The PDK used here is ASAP7 with modified .lib files: the timing, capacitance and power values were changed, while the .lef, .gds and wire RC files are unchanged. All results below are for the modified .lib, and differ from what the original PDK gives.

**config.mk**
```make
export PLATFORM = asap7
export DESIGN_NAME = dcache_mem_responder
export DESIGN_NICKNAME = d
export VERILOG_FILES = /design/src/rtl/dcache_mem_responder.sv
export SDC_FILE = /design/constraint.sdc
export NUM_CORES = 1
export LEC_CHECK = 0
export ABC_AREA = 1
export BC_NLDM_LIB_FILES = /design/modified/asap7sc7p5t_AO_RVT_FF_nldm_211120.lib /design/modified/asap7sc7p5t_INVBUF_RVT_FF_nldm_220122.lib /design/modified/asap7sc7p5t_OA_RVT_FF_nldm_211120.lib /design/modified/asap7sc7p5t_SIMPLE_RVT_FF_nldm_211120.lib /design/modified/asap7sc7p5t_SEQ_RVT_FF_nldm_220123.lib
export BUFFER_PORTS_ARGS = -buffer_cell BUFx4_ASAP7_75t_R
export CAP_MARGIN = 20
export CORE_AREA = 2.5 2.5 18.5 18.7
export CORNER = BC
export DETAILED_ROUTE_END_ITERATION = 7
export DIE_AREA = 0 0 21 21.2
export GPL_TIMING_DRIVEN = 0
export PLACE_DENSITY = 0.88
export SYNTH_ARGS = -nofsm -noshare
export SYNTH_HDL_FRONTEND = slang
export SYNTH_SLANG_ARGS = --single-unit
```
**constraint.sdc**
```tcl
# times in ps, capacitances in fF
create_clock -name clk -period 297 [get_ports clk]
set_input_delay 14.85 -clock clk [delete_from_list [all_inputs] [get_ports clk]]
set_output_delay 14.85 -clock clk [all_outputs]
set_load 5 [all_outputs]
```
**src/rtl/dcache_mem_responder.sv**
```systemverilog
// Memory-side responder for the data-cache miss/store port: line loads as a burst
// of word reads from a fixed-latency RAM, single byte-strobed word stores.
module dcache_mem_responder #(
  parameter int ADDR_W     = 32,
  parameter int LINE_WORDS = 4,
  parameter int MEM_LAT    = 2
) (
  input  logic                    clk,
  input  logic                    rst,
  input  logic                    memory_valid,
  input  logic                    memory_for_store,
  input  logic [ADDR_W-1:0]       memory_addr,
  input  logic [31:0]             memory_wdata,
  input  logic [3:0]              memory_wstrb,
  output logic                    memory_ready,
  output logic [32*LINE_WORDS-1:0] memory_rline,
  output logic                    ram_en,
  output logic [3:0]              ram_we,
  output logic [ADDR_W-1:0]       ram_addr,
  output logic [31:0]             ram_wdata,
  input  logic [31:0]             ram_rdata,
  output logic [2:0]              dbg_state_o
);

  // Handshake: memory_valid is a level held until the single-cycle memory_ready
  // pulse; a request is accepted only in IDLE, and ready never fires unrequested.

  localparam int CNT_W = $clog2(LINE_WORDS);
  localparam logic [ADDR_W-1:0] LINE_MASK = ~(ADDR_W'(4 * LINE_WORDS - 1));
  localparam logic [ADDR_W-1:0] WORD_MASK = ~(ADDR_W'(3));
  localparam logic [CNT_W-1:0]  LAST_K    = CNT_W'(LINE_WORDS - 1);

  typedef enum logic [2:0] {
    S_IDLE     = 3'd0,
    S_RD_ISSUE = 3'd1,
    S_RD_DRAIN = 3'd2,
    S_WR       = 3'd3,
    S_DONE     = 3'd4
  } state_t;

  state_t                state_q, state_d;
  logic [ADDR_W-1:0]     addr_q, addr_d;
  logic [31:0]           wdata_q, wdata_d;
  logic [3:0]            wstrb_q, wstrb_d;
  logic [CNT_W-1:0]      cnt_q, cnt_d;
  logic [MEM_LAT-1:0]    pv_q;
  logic [MEM_LAT-1:0][CNT_W-1:0] pk_q;
  logic [LINE_WORDS-1:0][31:0]   line_q;
  logic                  issue;
  logic                  last_out;

  assign issue        = (state_q == S_RD_ISSUE);
  assign last_out     = pv_q[MEM_LAT-1] && (pk_q[MEM_LAT-1] == LAST_K);
  assign memory_rline = line_q;
  assign dbg_state_o  = state_q;

  always_comb begin
    state_d      = state_q;
    addr_d       = addr_q;
    wdata_d      = wdata_q;
    wstrb_d      = wstrb_q;
    cnt_d        = cnt_q;
    ram_en       = 1'b0;
    ram_we       = 4'b0000;
    ram_addr     = '0;
    ram_wdata    = '0;
    memory_ready = 1'b0;
    case (state_q)
      S_IDLE: begin
        if (memory_valid) begin
          addr_d  = memory_addr;
          wdata_d = memory_wdata;
          wstrb_d = memory_wstrb;
          cnt_d   = '0;
          state_d = memory_for_store ? S_WR : S_RD_ISSUE;
        end
      end
      S_RD_ISSUE: begin
        // The line is naturally aligned, so OR-ing the word offset cannot carry.
        ram_en   = 1'b1;
        ram_addr = (addr_q & LINE_MASK) | ADDR_W'({cnt_q, 2'b00});
        cnt_d    = cnt_q + CNT_W'(1);
        if (cnt_q == LAST_K) state_d = S_RD_DRAIN;
      end
      S_RD_DRAIN: begin
        if (last_out) state_d = S_DONE;
      end
      S_WR: begin
        ram_en    = 1'b1;
        ram_we    = wstrb_q;
        ram_addr  = addr_q & WORD_MASK;
        ram_wdata = wdata_q;
        state_d   = S_DONE;
      end
      S_DONE: begin
        memory_ready = 1'b1;
        state_d      = S_IDLE;
      end
      default: state_d = S_IDLE;
    endcase
  end

  always_ff @(posedge clk) begin
    if (!rst) begin
      state_q <= S_IDLE;
      addr_q  <= '0;
      wdata_q <= '0;
      wstrb_q <= '0;
      cnt_q   <= '0;
      pv_q    <= '0;
      pk_q    <= '0;
      line_q  <= '0;
    end else begin
      state_q <= state_d;
      addr_q  <= addr_d;
      wdata_q <= wdata_d;
      wstrb_q <= wstrb_d;
      cnt_q   <= cnt_d;
      // Word index rides alongside each read so returns land in the right slot.
      pv_q[0] <= issue;
      pk_q[0] <= cnt_q;
      for (int i = 1; i < MEM_LAT; i++) begin
        pv_q[i] <= pv_q[i-1];
        pk_q[i] <= pk_q[i-1];
      end
      if (pv_q[MEM_LAT-1]) line_q[pk_q[MEM_LAT-1]] <= ram_rdata;
    end
  end

endmodule

```
**asap7_excerpts/config.mk**
```make
# Some lines of asap7/config.mk
# The design's config.mk overrides what is set with ?=.
export DONT_USE_CELLS          = *x1p*_ASAP7* *xp*_ASAP7*
export DONT_USE_CELLS          += SDF* ICG*
export IO_PLACER_H             ?= M4
export IO_PLACER_V             ?= M5
export MIN_ROUTING_LAYER       ?= M2
export MIN_CLK_ROUTING_LAYER   ?= M4
export MAX_ROUTING_LAYER       ?= M7
```
**asap7_excerpts/tech.lef**
```lef
# Some lines of asap7/lef/asap7_tech_1x_201209.lef
LAYER M2
  TYPE ROUTING ;
  DIRECTION HORIZONTAL ;
  WIDTH 0.018 ;
  PITCH 0.045 0.036 ;
END M2
LAYER M3
  TYPE ROUTING ;
  DIRECTION VERTICAL ;
  PITCH 0.036 ;
  WIDTH 0.018 ;
END M3
LAYER M4
  TYPE ROUTING ;
  DIRECTION HORIZONTAL ;
  PITCH 0.048 ;
  WIDTH 0.024 ;
END M4
LAYER M5
  TYPE ROUTING ;
  DIRECTION VERTICAL ;
  PITCH 0.048 ;
  WIDTH 0.024 ;
END M5
LAYER M6
  TYPE ROUTING ;
  DIRECTION HORIZONTAL ;
  PITCH 0.064 ;
  WIDTH 0.032 ;
END M6
LAYER M7
  TYPE ROUTING ;
  DIRECTION VERTICAL ;
  PITCH 0.064 ;
  WIDTH 0.032 ;
  TYPE ROUTING ;
  DIRECTION VERTICAL ;
END M7
# Some lines of asap7/lef/asap7sc7p5t_28_R_1x_220121a.lef
SITE asap7sc7p5t
  CLASS CORE ;
  SIZE 0.054 BY 0.270 ;
END asap7sc7p5t
```
**asap7_excerpts/setRC.tcl**
```tcl
# Some lines of asap7/setRC.tcl
# kohm/um and fF/um, for estimates until the routed wires are extracted.
set_layer_rc -layer M2 -resistance 4.62311E-02 -capacitance 1.84542E-01
set_layer_rc -layer M3 -resistance 3.63251E-02 -capacitance 1.53955E-01
set_layer_rc -layer M4 -resistance 2.03083E-02 -capacitance 1.89434E-01
set_layer_rc -layer M5 -resistance 1.93005E-02 -capacitance 1.71593E-01
set_layer_rc -layer M6 -resistance 1.18619E-02 -capacitance 1.76146E-01
set_layer_rc -layer M7 -resistance 1.25311E-02 -capacitance 1.47030E-01
set_wire_rc -signal -resistance 3.23151E-02 -capacitance 1.73323E-01
set_wire_rc -clock -resistance 5.13971E-02 -capacitance 1.44549E-01
```
**asap7_excerpts/modified/cells.lib**
```liberty
/* Modified .lib (not the original ASAP7 values) */
/* An excerpt, not the whole library; the values are the modified ones that the flow read. Cells:
   for some kinds of gate, the type with the most total area after synthesis of run 1. Some cells of
   the worst setup path after synthesis of run 1 are included. Some of that path's arcs have their
   delay table, with only the index points near the path's slews and loads. Further tables are
   examples, with their first few index points only. Units and nominal conditions, the same in each
   file, are given once. Other cells, attributes and tables are omitted. */
/* /design/modified/asap7sc7p5t_AO_RVT_FF_nldm_211120.lib (modified) */
library (asap7sc7p5t_AO_RVT_FF_nldm_211120) {
  delay_model : table_lookup;
  capacitive_load_unit (1,ff);
  leakage_power_unit : "1pW";
  time_unit : "1ps";
  voltage_unit : "1V";
  input_threshold_pct_fall : 50;
  input_threshold_pct_rise : 50;
  nom_voltage : 0.77;
  output_threshold_pct_fall : 50;
  output_threshold_pct_rise : 50;
  slew_lower_threshold_pct_fall : 10;
  slew_lower_threshold_pct_rise : 10;
  slew_upper_threshold_pct_fall : 90;
  slew_upper_threshold_pct_rise : 90;
  lu_table_template (delay_template_7x7_x1) {
    variable_1 : input_net_transition;
    variable_2 : total_output_net_capacitance;
  }
  power_lut_template (power_template_7x7_x1) {
    variable_1 : input_transition_time;
    variable_2 : total_output_net_capacitance;
  }
  cell (AOI21x1_ASAP7_75t_R) {
    area : 0.11664;
    leakage_power () {
      value : 162.393;
    }
    pin (Y) {
      direction : output;
      function : "(!A1 * !B) + (!A2 * !B)";
      max_capacitance : 23.04;
      timing () {
        related_pin : "A1";
        timing_sense : negative_unate;
        timing_type : combinational;
        cell_rise (delay_template_7x7_x1) {
          index_1 ("5, 10");
          index_2 ("0.36, 0.72");
          values ( \
            "7.87794, 9.24577", \
            "9.11902, 10.6396" \
          );
        }
      }
      internal_power () {
        related_pin : "B";
        when : "(!A1 * !A2)";
        rise_power (power_template_7x7_x1) {
          index_1 ("5, 10");
          index_2 ("0.36, 0.72, 1.44");
          values ( \
            "0.380016, 0.385611, 0.391426", \
            "0.373621, 0.376725, 0.3822" \
          );
        }
      }
    }
    pin (A1) {
      direction : input;
      capacitance : 1.36377;
    }
    pin (A2) {
      direction : input;
      capacitance : 1.19875;
    }
    pin (B) {
      direction : input;
      capacitance : 1.36578;
    }
  }
}
/* /design/modified/asap7sc7p5t_INVBUF_RVT_FF_nldm_220122.lib (modified) */
library (asap7sc7p5t_INVBUF_RVT_FF_nldm_211120) {
  lu_table_template (delay_template_7x7_x1) {
    variable_1 : input_net_transition;
    variable_2 : total_output_net_capacitance;
  }
  cell (BUFx2_ASAP7_75t_R) {
    area : 0.0729;
    leakage_power () {
      value : 161.78;
    }
    pin (Y) {
      direction : output;
      function : "A";
      max_capacitance : 92.16;
    }
    pin (A) {
      direction : input;
      capacitance : 0.507797;
    }
  }
  cell (BUFx4f_ASAP7_75t_R) {
    area : 0.11664;
    pin (Y) {
      direction : output;
      function : "A";
      max_capacitance : 184.32;
      timing () {
        related_pin : "A";
        timing_sense : positive_unate;
        timing_type : combinational;
        cell_fall (delay_template_7x7_x1) {
          index_1 ("20, 40");
          index_2 ("5.76, 11.52, 23.04");
          values ( \
            "31.9373, 38.0651, 49.2971", \
            "39.5675, 45.8786, 57.3474" \
          );
        }
      }
    }
    pin (A) {
      direction : input;
      capacitance : 0.959156;
    }
  }
  cell (INVx1_ASAP7_75t_R) {
    area : 0.04374;
    leakage_power () {
      value : 58.7092;
    }
    pin (Y) {
      direction : output;
      function : "!A";
      max_capacitance : 46.08;
    }
    pin (A) {
      direction : input;
      capacitance : 0.587996;
    }
  }
  cell (INVx3_ASAP7_75t_R) {
    area : 0.0729;
    pin (Y) {
      direction : output;
      function : "!A";
      max_capacitance : 92.16;
      timing () {
        related_pin : "A";
        timing_sense : negative_unate;
        timing_type : combinational;
        cell_rise (delay_template_7x7_x1) {
          index_1 ("20, 40, 80");
          index_2 ("5.76, 11.52");
          values ( \
            "20.4491, 29.1047", \
            "27.3866, 38.7544", \
            "36.8386, 51.7092" \
          );
        }
      }
    }
    pin (A) {
      direction : input;
      capacitance : 1.68513;
    }
  }
  cell (INVx4_ASAP7_75t_R) {
    area : 0.08748;
    pin (Y) {
      direction : output;
      function : "!A";
      max_capacitance : 184.32;
      timing () {
        related_pin : "A";
        timing_sense : negative_unate;
        timing_type : combinational;
        cell_fall (delay_template_7x7_x1) {
          index_1 ("10, 20");
          index_2 ("2.88, 5.76, 11.52");
          values ( \
            "8.90697, 12.2941, 17.7259", \
            "11.1943, 15.6127, 22.4194" \
          );
        }
      }
    }
    pin (A) {
      direction : input;
      capacitance : 2.23024;
    }
  }
}
/* /design/modified/asap7sc7p5t_OA_RVT_FF_nldm_211120.lib (modified) */
library (asap7sc7p5t_OA_RVT_FF_nldm_211120) {
  lu_table_template (delay_template_7x7_x1) {
    variable_1 : input_net_transition;
    variable_2 : total_output_net_capacitance;
  }
  power_lut_template (power_template_7x7_x1) {
    variable_1 : input_transition_time;
    variable_2 : total_output_net_capacitance;
  }
  cell (OA211x2_ASAP7_75t_R) {
    area : 0.11664;
    leakage_power () {
      value : 243.911;
    }
    pin (Y) {
      direction : output;
      function : "(A1 * B * C) + (A2 * B * C)";
      max_capacitance : 92.16;
      timing () {
        related_pin : "A1";
        timing_sense : positive_unate;
        timing_type : combinational;
        cell_rise (delay_template_7x7_x1) {
          index_1 ("5, 10");
          index_2 ("1.44, 2.88, 5.76");
          values ( \
            "20.7141, 23.8005, 28.8981", \
            "22.2332, 25.2172, 30.3393" \
          );
        }
      }
      internal_power () {
        related_pin : "C";
        when : "(!A1 * A2 * B)";
        rise_power (power_template_7x7_x1) {
          index_1 ("5, 10, 20");
          index_2 ("1.44, 2.88, 5.76");
          values ( \
            "0.28057, 0.287905, 0.299194", \
            "0.277968, 0.285055, 0.296441", \
            "0.274739, 0.280726, 0.284217" \
          );
        }
      }
    }
    pin (A1) {
      direction : input;
      capacitance : 0.432933;
    }
    pin (A2) {
      direction : input;
      capacitance : 0.456335;
    }
    pin (B) {
      direction : input;
      capacitance : 0.349614;
    }
    pin (C) {
      direction : input;
      capacitance : 0.357809;
    }
  }
}
/* /design/modified/asap7sc7p5t_SIMPLE_RVT_FF_nldm_211120.lib (modified) */
library (asap7sc7p5t_SIMPLE_RVT_FF_nldm_250407) {
  lu_table_template (delay_template_7x7) {
    variable_1 : input_net_transition;
    variable_2 : total_output_net_capacitance;
  }
  cell (AND3x1_ASAP7_75t_R) {
    area : 0.08748;
    cell_leakage_power : 76.0891;
    leakage_power () {
      value : 76.0891;
    }
    pin (Y) {
      direction : output;
      function : "(A * B * C)";
      max_capacitance : 46.08;
    }
    pin (A) {
      direction : input;
      capacitance : 0.725187;
    }
    pin (B) {
      direction : input;
      capacitance : 0.679816;
    }
    pin (C) {
      direction : input;
      capacitance : 0.716413;
    }
  }
  cell (AND3x4_ASAP7_75t_R) {
    area : 0.20412;
    pin (Y) {
      direction : output;
      function : "(A * B * C)";
      max_capacitance : 184.32;
      timing () {
        related_pin : "A";
        timing_sense : positive_unate;
        timing_type : combinational;
        cell_rise (delay_template_7x7) {
          index_1 ("10, 20, 40");
          index_2 ("2.88, 5.76");
          values ( \
            "31.0224, 35.5376", \
            "35.2572, 39.754", \
            "41.3818, 45.9744" \
          );
        }
      }
    }
    pin (A) {
      direction : input;
      capacitance : 1.20464;
    }
    pin (B) {
      direction : input;
      capacitance : 1.15519;
    }
    pin (C) {
      direction : input;
      capacitance : 1.19457;
    }
  }
  cell (NAND2x1_ASAP7_75t_R) {
    area : 0.08748;
    cell_leakage_power : 81.7855;
    leakage_power () {
      value : 81.7855;
    }
    pin (Y) {
      direction : output;
      function : "(!A) + (!B)";
      max_capacitance : 46.08;
      timing () {
        related_pin : "A";
        timing_sense : negative_unate;
        timing_type : combinational;
        cell_rise (delay_template_7x7) {
          index_1 ("5, 10");
          index_2 ("0.72, 1.44, 2.88");
          values ( \
            "9.77122, 12.2941, 17.1981", \
            "11.8364, 14.3743, 19.3118" \
          );
        }
      }
    }
    pin (A) {
      direction : input;
      capacitance : 0.917133;
    }
    pin (B) {
      direction : input;
      capacitance : 0.918467;
    }
  }
  cell (NOR2x1_ASAP7_75t_R) {
    area : 0.08748;
    cell_leakage_power : 77.9839;
    leakage_power () {
      value : 77.9839;
    }
    pin (Y) {
      direction : output;
      function : "(!A * !B)";
      max_capacitance : 46.08;
      timing () {
        related_pin : "B";
        timing_sense : negative_unate;
        timing_type : combinational;
        cell_rise (delay_template_7x7) {
          index_1 ("20, 40, 80");
          index_2 ("1.44, 2.88, 5.76, 11.52");
          values ( \
            "15.8303, 21.77, 31.7362, 51.4106", \
            "20.0907, 27.8463, 40.0198, 60.0041", \
            "25.708, 35.9466, 51.9265, 76.5262" \
          );
        }
      }
    }
    pin (A) {
      direction : input;
      capacitance : 1.10033;
    }
    pin (B) {
      direction : input;
      capacitance : 1.11523;
    }
  }
  cell (OR3x1_ASAP7_75t_R) {
    area : 0.08748;
    cell_leakage_power : 119.403;
    leakage_power () {
      value : 119.403;
    }
    pin (Y) {
      direction : output;
      function : "(A) + (B) + (C)";
      max_capacitance : 46.08;
      timing () {
        related_pin : "A";
        timing_sense : positive_unate;
        timing_type : combinational;
        cell_rise (delay_template_7x7) {
          index_1 ("5, 10");
          index_2 ("0.72, 1.44");
          values ( \
            "14.2793, 17.2545", \
            "16.2908, 19.2698" \
          );
        }
      }
    }
    pin (A) {
      direction : input;
      capacitance : 0.784434;
    }
    pin (B) {
      direction : input;
      capacitance : 0.735824;
    }
    pin (C) {
      direction : input;
      capacitance : 0.775522;
    }
  }
  cell (TIELOx1_ASAP7_75t_R) {
    area : 0.04374;
    cell_leakage_power : 2.68881;
    leakage_power () {
      value : 2.68881;
    }
    pin (L) {
      direction : output;
      function : "0";
    }
  }
}
/* /design/modified/asap7sc7p5t_SEQ_RVT_FF_nldm_220123.lib (modified) */
library (asap7sc7p5t_SEQ_RVT_FF_nldm_220123) {
  lu_table_template (delay_template_7x7) {
    variable_1 : input_net_transition;
    variable_2 : total_output_net_capacitance;
  }
  power_lut_template (passive_power_template_7x1) {
    variable_1 : input_transition_time;
  }
  cell (DFFHQNx1_ASAP7_75t_R) {
    area : 0.2916;
    leakage_power () {
      value : 272.763;
    }
    pin (QN) {
      direction : output;
      function : "IQN";
      max_capacitance : 46.08;
      timing () {
        related_pin : "CLK";
        timing_sense : non_unate;
        timing_type : rising_edge;
        cell_fall (delay_template_7x7) {
          index_1 ("5, 10");
          index_2 ("0.72, 1.44");
          values ( \
            "35.1209, 39.01", \
            "36.7831, 40.6756" \
          );
        }
      }
    }
    pin (CLK) {
      direction : input;
      capacitance : 0.595091;
      internal_power () {
        when : "(!D * !QN)";
        fall_power (passive_power_template_7x1) {
          index_1 ("5, 10, 20");
          values ( \
            "0.861327, 0.854374, 0.848186" \
          );
        }
      }
    }
    pin (D) {
      direction : input;
      capacitance : 0.708339;
    }
    ff (IQN,IQNN) {
      clocked_on : "CLK";
      next_state : "!D";
    }
  }
}
```
(results with the modified .lib)
== Yosys cells after proc, flatten, opt, wreduce, memory -nomap -nowiden ==
Cells that the tools add are included.
Widths: inputs -> output; s select.
Cells by class
  $add $sub $neg: 1
  $lt $le $gt $ge: 2
  equality and inequality tests: 9
  mux-type cells: 15
  bitwise logic cells: 1
  reductions and logical operators: 8
Operators by type and width (count)
  $bwmux 128: 1
  $demux 32 s2: 1
  $mux 32: 2
  $pmux 32 s2: 1
  $or 32x4->32: 1
  $pmux 3 s4: 1
  $mux 3: 3
  $eq 3x2->1 const B: 2
  $eq 2x2->1 const B: 2
  $mux 2: 2
  $mux 4: 1
  $ne 2x2->1 const B: 2
  $pmux 2 s2: 1
  $reduce_and 2->1: 2
  $eq 3x1->1 const B: 1
  $eq 3x3->1 const B: 1
  $logic_not 3->1: 1
  $lt 2x3->1 const B: 1
  $reduce_and 3->1: 1
  $add 2x1->2 const B: 1
  $ge 2x1->1 const B: 1
  $logic_and 1x1->1: 2
  $mux 1: 2
  $ne 2x1->1 const B: 1
  other kinds (2): 2
Word-level totals
  bits in registers: 207
  output and inout port bits: 201

== Logic depth before layout (Yosys ltp) ==
Gate-level depths: netlist of run 1.
  word-level depth: 5
  mapped depth: 9
  gate-level depth less buffers: 8

== Worst setup path before layout of run 1 ==
OpenSTA, ideal clock, no wires.
  path type: flip-flop to output port
  from: reg state_q[1] (netlist: dbg_state_o[1])
  to: out ram_wdata[10]
  arrival time: 220.6 ps
  data required time: 282.2 ps
  slack: 61.6 ps
  stages on the path, launching flop included: 7
  path through: DFFHQNx1 > BUFx3 > INVx3 > AND3x4 > INVx4 > BUFx4f > NOR2x1
On the way
  cells in the longest elaborated chain, start to end: 2
Ends and longest elaborated chain
  start, declared: RTL line 41  | state_t state_q, state_d;
  start signal, assigned: RTL line 114  | state_q <= state_d;
  $eq 3x2->1: RTL line 68  | case (state_q)
  $mux 32: RTL line 68
  end, declared: RTL line 20  | output logic [31:0] ram_wdata,
Every way passes these cells.

== Worst setup path in the final report of run 1 ==
  from: reg state_q[0] (netlist: dbg_state_o[0])
  to: out ram_addr[2]
On the way
  cells in the longest elaborated chain, start to end: 2
Ends and longest elaborated chain
  $eq 3x2->1 or $eq 3x1->1 (tied branches): RTL line 68
  $pmux 32 s2 (*): RTL line 68
  end, declared: RTL line 19  | output logic [ADDR_W-1:0] ram_addr,
Every way passes the cells marked *; elsewhere a longest branch is shown, timed or not.

== The excerpt's cells in the synthesized netlist of run 1 ==
Cells by type
  DFFHQNx1: count 205, area of all instances 59.778 µm²
  AOI21x1: count 98, area of all instances 11.431 µm²
  OA211x2: count 96, area of all instances 11.197 µm²
  BUFx2: count 127, area of all instances 9.258 µm²
  NAND2x1: count 100, area of all instances 8.748 µm²
  INVx1: count 163, area of all instances 7.130 µm²
  NOR2x1: count 51, area of all instances 4.461 µm²
  AND3x1: count 29, area of all instances 2.537 µm²
  BUFx4f: count 18, area of all instances 2.100 µm²
  AND3x4: count 1, area of all instances 0.204 µm²
  INVx4: count 2, area of all instances 0.175 µm²
  INVx3: count 2, area of all instances 0.146 µm²
  OR3x1: count 1, area of all instances 0.087 µm²
  TIELOx1: count 1, area of all instances 0.044 µm²
  types not in the excerpt (16): count 146, area of all instances 16.636 µm²
  total: count 1040, area of all instances 133.932 µm²

== Cell delays on the worst setup path before layout of run 1 ==
OpenSTA, ideal clock, no wires.
Launch
  path type: flip-flop to output port
  launch clock arrival: 0.0 ps
Arc by arc
  DFFHQNx1: timing arc CLK -> QN, edge in and out rise -> fall, slew at the input 0.0 ps, output load 0.61 fF, arc delay 32.9 ps
  BUFx3: timing arc A -> Y, edge in and out fall -> fall, slew at the input 13.3 ps, output load 7.94 fF, arc delay 33.9 ps
  INVx3: timing arc A -> Y, edge in and out fall -> rise, slew at the input 26.4 ps, output load 6.20 fF, arc delay 23.4 ps
  AND3x4: timing arc A -> Y, edge in and out rise -> rise, slew at the input 29.2 ps, output load 2.91 fF, arc delay 38.1 ps
  INVx4: timing arc A -> Y, edge in and out rise -> fall, slew at the input 16.5 ps, output load 10.67 fF, arc delay 19.8 ps
  BUFx4f: timing arc A -> Y, edge in and out fall -> fall, slew at the input 26.3 ps, output load 11.13 fF, arc delay 40.1 ps
  NOR2x1: timing arc B -> Y, edge in and out fall -> rise, slew at the input 28.4 ps, output load 5.00 fF, arc delay 32.3 ps
At the end point
  arrival time: 220.6 ps
  data required time: 282.1 ps
  slack: 61.6 ps

(results with the modified .lib)
==> results of run 1 <==
-- cell usage after synthesis --
| cell type | number | area share, % |
|---|---|---|
| AND2x2 | 1 | 0.065 |
| AND3x1 | 29 | 1.9 |
| AND3x4 | 1 | 0.15 |
| AO21x1 | 3 | 0.20 |
| AOI21x1 | 98 | 8.5 |
| BUFx12f | 2 | 0.39 |
| BUFx2 | 127 | 6.9 |
| BUFx3 | 22 | 1.4 |
| BUFx4f | 18 | 1.6 |
| BUFx5 | 3 | 0.26 |
| BUFx6f | 1 | 0.11 |
| DFFHQNx1 | 205 | 45 |
| INVx1 | 163 | 5.3 |
| INVx2 | 3 | 0.13 |
| INVx3 | 2 | 0.11 |
| INVx4 | 2 | 0.13 |
| NAND2x1 | 100 | 6.5 |
| NAND2x2 | 1 | 0.11 |
| NAND3x1 | 1 | 0.12 |
| NAND3x2 | 2 | 0.44 |
| NOR2x1 | 51 | 3.3 |
| NOR2x2 | 1 | 0.11 |
| NOR3x2 | 1 | 0.22 |
| OA211x2 | 96 | 8.4 |
| OA21x2 | 34 | 2.6 |
| OA22x2 | 1 | 0.11 |
| OAI21x1 | 68 | 5.9 |
| OAI22x1 | 2 | 0.22 |
| OR3x1 | 1 | 0.065 |
| TIELOx1 | 1 | 0.033 |
-- worst min path at each step --
stage / start / depth (start not counted) / end / slack [ps]
after floorplan: memory_wdata[10] / 2 / wdata_q[10]$_SDFFE_PN0P_ / 20
after global placement: pk_q[0]$_SDFF_PN0_ / 1 / pk_q[2]$_SDFF_PN0_ / 39
after detailed placement: pk_q[1]$_SDFF_PN0_ / 1 / pk_q[3]$_SDFF_PN0_ / 39
after CTS: memory_wdata[11] / 5 / wdata_q[11]$_SDFFE_PN0P_ / -37
after global routing: ram_rdata[7] / 6 / memory_rline[39]$_SDFFE_PN0P_ / 3
final: memory_wdata[13] / 7 / wdata_q[13]$_SDFFE_PN0P_ / 5
-- cell families (layout without fill, tap and decap cells) --
logic type	Yosys count	after routing	share of synthesized area, %
AND/OR/NAND/NOR	189	189	13.0
AO/OA/AOI/OAI	302	302	25.9
buffers and inverters	343	1107	16.4
flip-flops	205	205	44.6
other	1	2	0.0327
-- metal layers --
metal / vias up / GRT usage [%] / share of wire, %
M7: - / 0 / 0
M6: 2 / 0 / 0
M5: 6 / 5.07 / 8.1
M4: 316 / 4.90 / 12
M3: 1045 / 27.5 / 53
M2: 6701 / 21.0 / 26
M1: 4716 / - / -
-- flip-flops by register name, indices dropped and copies added (netlist names) --
name,count
memory_rline,128
wdata_q,32
pk_q,4
pv_q,2
dbg_state_o,3
wstrb_q,4
addr_q,30
cnt_q,2
-- critical path: cells and delay by family, from the launching register on --
family          cells  cell delay (ps)
buf+inv             4              100
flops               1               58
simple gates        1               39
compound gates      1               13
-- repair_timing --
| action | CTS | global route |
|---|---|---|
| cloned | 4 | 2 |
| hold endpoints to repair | 201 | 49 |
| resized for setup | 146 | 51 |
| setup buffers | 11 | 3 |
| hold buffers | 306 | 94 |
| pin swaps | 3 | 1 |
| setup endpoints to repair | 68 | 91 |
-- final cells by class --
| type | count | area share [%] |
|---|---|---|
| repair buffers | 718 | 30.5 |
| flip-flops and latches | 205 | 28.1 |
| multi-input cells | 491 | 25.5 |
| plain buffers | 171 | 7.21 |
| inverters | 170 | 3.68 |
| clock buffers | 37 | 3.15 |
| well taps | 118 | 1.61 |
| clock inverters | 11 | 0.267 |
| tie cells | 2 | 0.0411 |
-- layout by cell type (no fill, tap or decap), drive strengths merged, types with 3 or more instances in the layout --
cell	netlist	routed
AO21	3	3
NOR2	52	52
NAND3	3	3
NAND2	101	101
DFFHQN	205	205
AND3	30	30
OA211	96	96
OAI21	68	68
OA21	34	34
INV	170	181
BUF	173	926
AOI21	98	98
-- power groups by stage --
stage	combinational (mW)	sequential [mW]	clock, mW
5_1_grt	0.907	1.48	1.23
6_report	0.889	1.48	1.20
3_3_place_gp	0.625	1.50	0
2_1_floorplan	0.453	1.50	0
3_5_place_dp	0.631	1.51	0
4_1_cts	0.794	1.46	1.18
==> metrics.txt, run 1 <==
drt via density=6.65; critical path startpoint category=register; fmax=2.77 GHz; clk root buf=BUFx4; WL/cell=roughly 2.6 um; clock slew at reported path FFs=21 ps; H-Tree Depth=1; Seq. cell area=59.8 um2; Critical Path RT=about 280 ps; share of cells above drive strength 1=between 60% and 70%; fin. max-slew vios=0; DR WL M3=2690 um; Syn Inst Count=approximately 1000; final hold vios=0; area of the core=254 um2; nets@finish=1891; final setup fails=70; outcome=finished with violations; max-cap viol count=0; DRT M2 WL=1340 um; Final min period=between 300 and 400 ps; Int Pwr=around 2.6 mW; clock power share=approximately a third; TritonCTS Buffers=28; Post-Syn Area=between 100 and 150 um2; I/O Buffers=299; Detailed Place HPWL=~2900 um; Setup crit end kind=primary output; sw frac=about a quarter; mean post-synth cell area=around 0.13 um2; Die W=~21 um; Crit Path Class=register to primary output; Cell Area, Placed=168 um2; Reg-to-Reg End=wdata_q[18]$_SDFFE_PN0P_; CP endpoint=ram_addr[2]; first-pass GRT wire length=6820 um; sequential share of the synthesized area=44.6%; die area=445 um2; final setup margin=-63.4 ps; hold crit path type=input port to register; remaining antenna violation count=0; Reg2Reg Setup Slack=-1 ps; vias=12800; Chip Height=21.2 um; aggregate routed wire length=5070 um; RSZ-0062 raised after global routing=true; gpl congestion=0.564; worst-margin pin slew=76.7 ps; Peak VDD IR=roughly 0.0095 V; diodes inserted=0; DRC=0; M4 WL=630 um; setup TNS=-3438 ps; initial core utilization=a little over half; CTS tree=done; launching element of the worst setup path=dbg_state_o[0]$_SDFFE_PN0P_; Final Non-Filler Cells=between 1500 and 2000; Starting DRT DRC Count=270; Worst-Skew Late Latency=about 120 ps; skew final=8.42 ps; Max Root-Sink Buffers=3; LEAKAGE=275 nW; largest net degree at the start of global routing=14; Crit Reg-Reg Startpoint=dbg_state_o[2]$_SDFFE_PN0P_; Worst R2R Path Depth=10; crit path max fanout=8; Design Area, Final=213 um2; sequential share of power=41.5%; Pre-antenna DRT Iters=4; logic gate share of total power=24.9%; Placed Instances=about 1500; clock sink total=roughly 210; fillers=roughly 860; slowest CP cell=DFFHQNx2; vias in the first global route=11800; Min Hold Slack=around 5.5 ps; dpl ws=around 31 ps; Layout area overhead=59.1%; crit share post-route=121%; Sw Pwr=940 uW; Core Util, Final=between 80% and 90%; Power Density=16700 nW/um2; Synth Warn #=1; grt ovf=0; CP arrival=346 ps; number of synthesized register bits=205; CP cell instances=INVx6 -> AND3x4 -> INVx8 -> BUFx12f -> OAI22x1 -> BUFx6f; area of the multi-input gates=about 54 um2; slowest stage delay, CP=58 ps; Netlist cell types=30; num rows=a little under 60; Design Power=roughly 3.6 mW; Max-slew headroom=about three quarters; failing checks=setup timing; gr usage total=12.1%; # IOs=305
Note: power is estimated with default switching activity, not from simulation.
==> inputs of run 2 (changes only) <==
--- a/config.mk
+++ b/config.mk
@@ -9,12 +9,13 @@
 export BC_NLDM_LIB_FILES = /design/modified/asap7sc7p5t_AO_RVT_FF_nldm_211120.lib /design/modified/asap7sc7p5t_INVBUF_RVT_FF_nldm_220122.lib /design/modified/asap7sc7p5t_OA_RVT_FF_nldm_211120.lib /design/modified/asap7sc7p5t_SIMPLE_RVT_FF_nldm_211120.lib /design/modified/asap7sc7p5t_SEQ_RVT_FF_nldm_220123.lib
 export BUFFER_PORTS_ARGS = -buffer_cell BUFx4_ASAP7_75t_R
 export CAP_MARGIN = 20
-export CORE_AREA = 2.5 2.5 18.5 18.7
+export CORE_AREA = 2.5 2.5 17.7 17.9
 export CORNER = BC
+export CTS_BUF_LIST = BUFx4_ASAP7_75t_R BUFx8_ASAP7_75t_R
 export DETAILED_ROUTE_END_ITERATION = 7
-export DIE_AREA = 0 0 21 21.2
+export DIE_AREA = 0 0 20.2 20.4
 export GPL_TIMING_DRIVEN = 0
-export PLACE_DENSITY = 0.88
+export PLACE_DENSITY = 0.95
 export SYNTH_ARGS = -nofsm -noshare
 export SYNTH_HDL_FRONTEND = slang
 export SYNTH_SLANG_ARGS = --single-unit
==> constraint.sdc (replaced) <==
# times in ps, capacitances in fF
create_clock -name clk -period 450 [get_ports clk]
set_input_delay 22.5 -clock clk [delete_from_list [all_inputs] [get_ports clk]]
set_output_delay 22.5 -clock clk [all_outputs]
set_load 5 [all_outputs]
(results with the modified .lib)
==> run 2 against run 1 <==
The run now ends clean. First-iteration DRC count rose by 1.5%. Register-to-register slack improved by 140 ps. Clock skew decreased by 1.6 ps. Via count grew 4.8%. Sequential power fell by 35%. Global-route usage increased by 1.0 points. Clock power is 46% lower. Largest power group unchanged.
==> metrics.txt, run 2 (synthesis results as in run 1) <==
outcome=finished, final reports clean; logic gate share of total power=26.4% (+1.5 points); critical path startpoint category=register; die area=412 um2 (-7.4%); Crit Path Class=register to primary output; grt ovf=0 (unchanged); I/O Buffers=299 (unchanged); clock power share=29.6% (-4.0 points); clock slew at reported path FFs=22 ps (about the same); vias in the first global route=12000 (+1.9%); Final Non-Filler Cells=1901 (-1.1%); Worst-Skew Late Latency=127 ps (+2 ps); vias=13400 (+4.8%); Final min period=429 ps; fillers=666 (-22%); CP cell instances=BUFx4f -> INVx2 -> AND3x4 -> INVx4 -> BUFx4f -> NOR2x1 -> BUFx4; commonest non-fill, non-tap cell in the layout=BUFx2; aggregate routed wire length=5380 um (+6.2%); Min Hold Slack=8.94 ps (+3.48 ps); sequential share of power=44.0% (+2.5 points); fin. max-slew vios=0 (unchanged); WL/cell=2.83 um (+7.4%); Sw Pwr=620 uW (-34%); TritonCTS Buffers=28 (unchanged); Peak VDD IR=0.00524 V (-45%); CP arrival=406 ps (+61 ps); Seq. cell area=59.8 um2 (about the same); Die W=20.2 um (-3.8%); DRC=0 (unchanged); max FFs per register=128 (unchanged); max-cap viol count=0 (unchanged); slowest CP cell=BUFx4f; Design Power=2.20 mW (-38%); remaining antenna violation count=0 (unchanged); setup TNS=0 ps (+3438 ps); skew final=6.84 ps (-1.58 ps); busiest layer in global routing=M3; Setup crit end kind=primary output; post-CTS setup buffers=0 (-11); Pre-antenna DRT Iters=4 (unchanged); Design Area, Final=203 um2 (-4.8%); Power Density=10800 nW/um2 (-35%); sw frac=28.2% (+1.8 points); crit share post-route=95.3%; CTS tree=done; GR M4 Demand/Resource=5.83% (+0.93 points); nets@finish=1874 (-0.90%); Starting DRT DRC Count=274 (+1.5%); diodes inserted=0 (unchanged); gpl congestion=0.555 (-1.6%); dpl ws=173 ps (+142 ps); Chip Height=20.4 um (-3.8%); area of the multi-input gates=52.2 um2 (-4.0%); M2 Usage GRT=22.4% (+1.3 points); first-pass GRT wire length=6830 um (+0.13%); share of cells above drive strength 1=59.1% (-2.4 points); num rows=56 (-5.1%); Layout area overhead=51.4%; post-CTS resize count=0 (-100%); M3 Usage GRT=28.4% (+0.91 points); Cell Area, Placed=168 um2 (-0.10%); initial core utilization=58.6% (+5.8 points); Int Pwr=1.58 mW (-40%); slowest stage delay, CP=46 ps (-12 ps); final setup margin=21.3 ps (+84.8 ps); Detailed Place HPWL=2860 um (-1.4%); H-Tree Depth=1 (unchanged); Max-slew headroom=76.5% (+0.48 points); area of the core=229 um2 (-9.9%); gr usage total=13.1% (+1.0 points); Core Util, Final=88.7% (+4.7 points); Max Root-Sink Buffers=3 (unchanged); RSZ-0062 raised after global routing=false; clock sink total=205 (unchanged); drt via density=7.05 (+6.0%); Placed Instances=1452 (-0.41%); Critical Path RT=428 ps (+145 ps); final setup fails=0 (-100%); hold crit path type=input port to register; # IOs=305 (unchanged); final hold vios=0 (unchanged); commonest non-fill, non-tap cells in the layout=BUFx2, BUFx4, DFFHQNx1, INVx1, NAND2x1; LEAKAGE=247 nW (-10%); crit path max fanout=10 (+2); most frequent cell on the critical path=BUFx4f; largest net degree at the start of global routing=15 (+1); clk root buf=BUFx4; fmax=2.33 GHz; worst-margin pin slew=75.1 ps (-1.54 ps)
run 2: cell count changes in the layout (fill, tap and decap cells not counted), moves of 2 or more:
cell | before | now
BUFx6f | 55 | 1
INVx8 | 2 | 0
BUFx4f | 12 | 18
BUFx2 | 523 | 527
NOR2x1 | 16 | 51
NOR2x2 | 36 | 1
BUFx12f | 16 | 2
INVx2 | 1 | 13
BUFx3 | 29 | 22
BUFx12 | 8 | 0
BUFx4 | 254 | 302
run 2: layer usage:
metal,wire (um),vias to the layer above
M7,3,-
M6,0,2
M5,493,2
M4,755,389
M3,2750,1381
M2,1380,6936
M1,-,4684
run 2: path summary, 6_finish.rpt:
kind,startpoint,end,slack (ps),cells after the start
max reg2reg,dbg_state_o[1]$_SDFFE_PN0P_,wdata_q[13]$_SDFFE_PN0P_,135,10
min,memory_wdata[18],wdata_q[18]$_SDFFE_PN0P_,9,7
max,dbg_state_o[0]$_SDFFE_PN0P_,ram_wdata[4],21,7
min reg2reg,pv_q[0]$_SDFF_PN0_,pv_q[1]$_SDFF_PN0_,38,1
run 2: area by class of cell:
| class | instances | share of cell area, % |
|---|---|---|
| plain buffers | 173 | 7.05 |
| clock buffers | 28 | 2.31 |
| clock inverters | 21 | 0.575 |
| inverters | 170 | 3.76 |
| multi-input cells | 491 | 25.7 |
| flip-flops and latches | 205 | 29.5 |
| well taps | 112 | 1.61 |
| tie cells | 2 | 0.0431 |
| repair buffers | 699 | 29.4 |
run 2: power by group through the flow:
stage          logic, mW  registers, mW  clock network [mW]
4_1_cts            0.516          0.961               0.627
6_report           0.581          0.967               0.650
3_3_place_gp       0.411          0.992                   0
3_5_place_dp       0.415          0.994                   0
5_1_grt            0.592          0.969               0.664
2_1_floorplan      0.299          0.989                   0
run 2: critical path, delay by kind of cell (launching register included):
kind          cells  cell delay, ps
buf+inv           5             168
simple gates      2              59
flops             1              45
run 2: what timing repair did:
item / 4_1_cts / 5_1_grt
hold endpoints to repair: 201 / 140
hold buffers: 303 / 97
endpoints found under the setup margin: 0 / 0
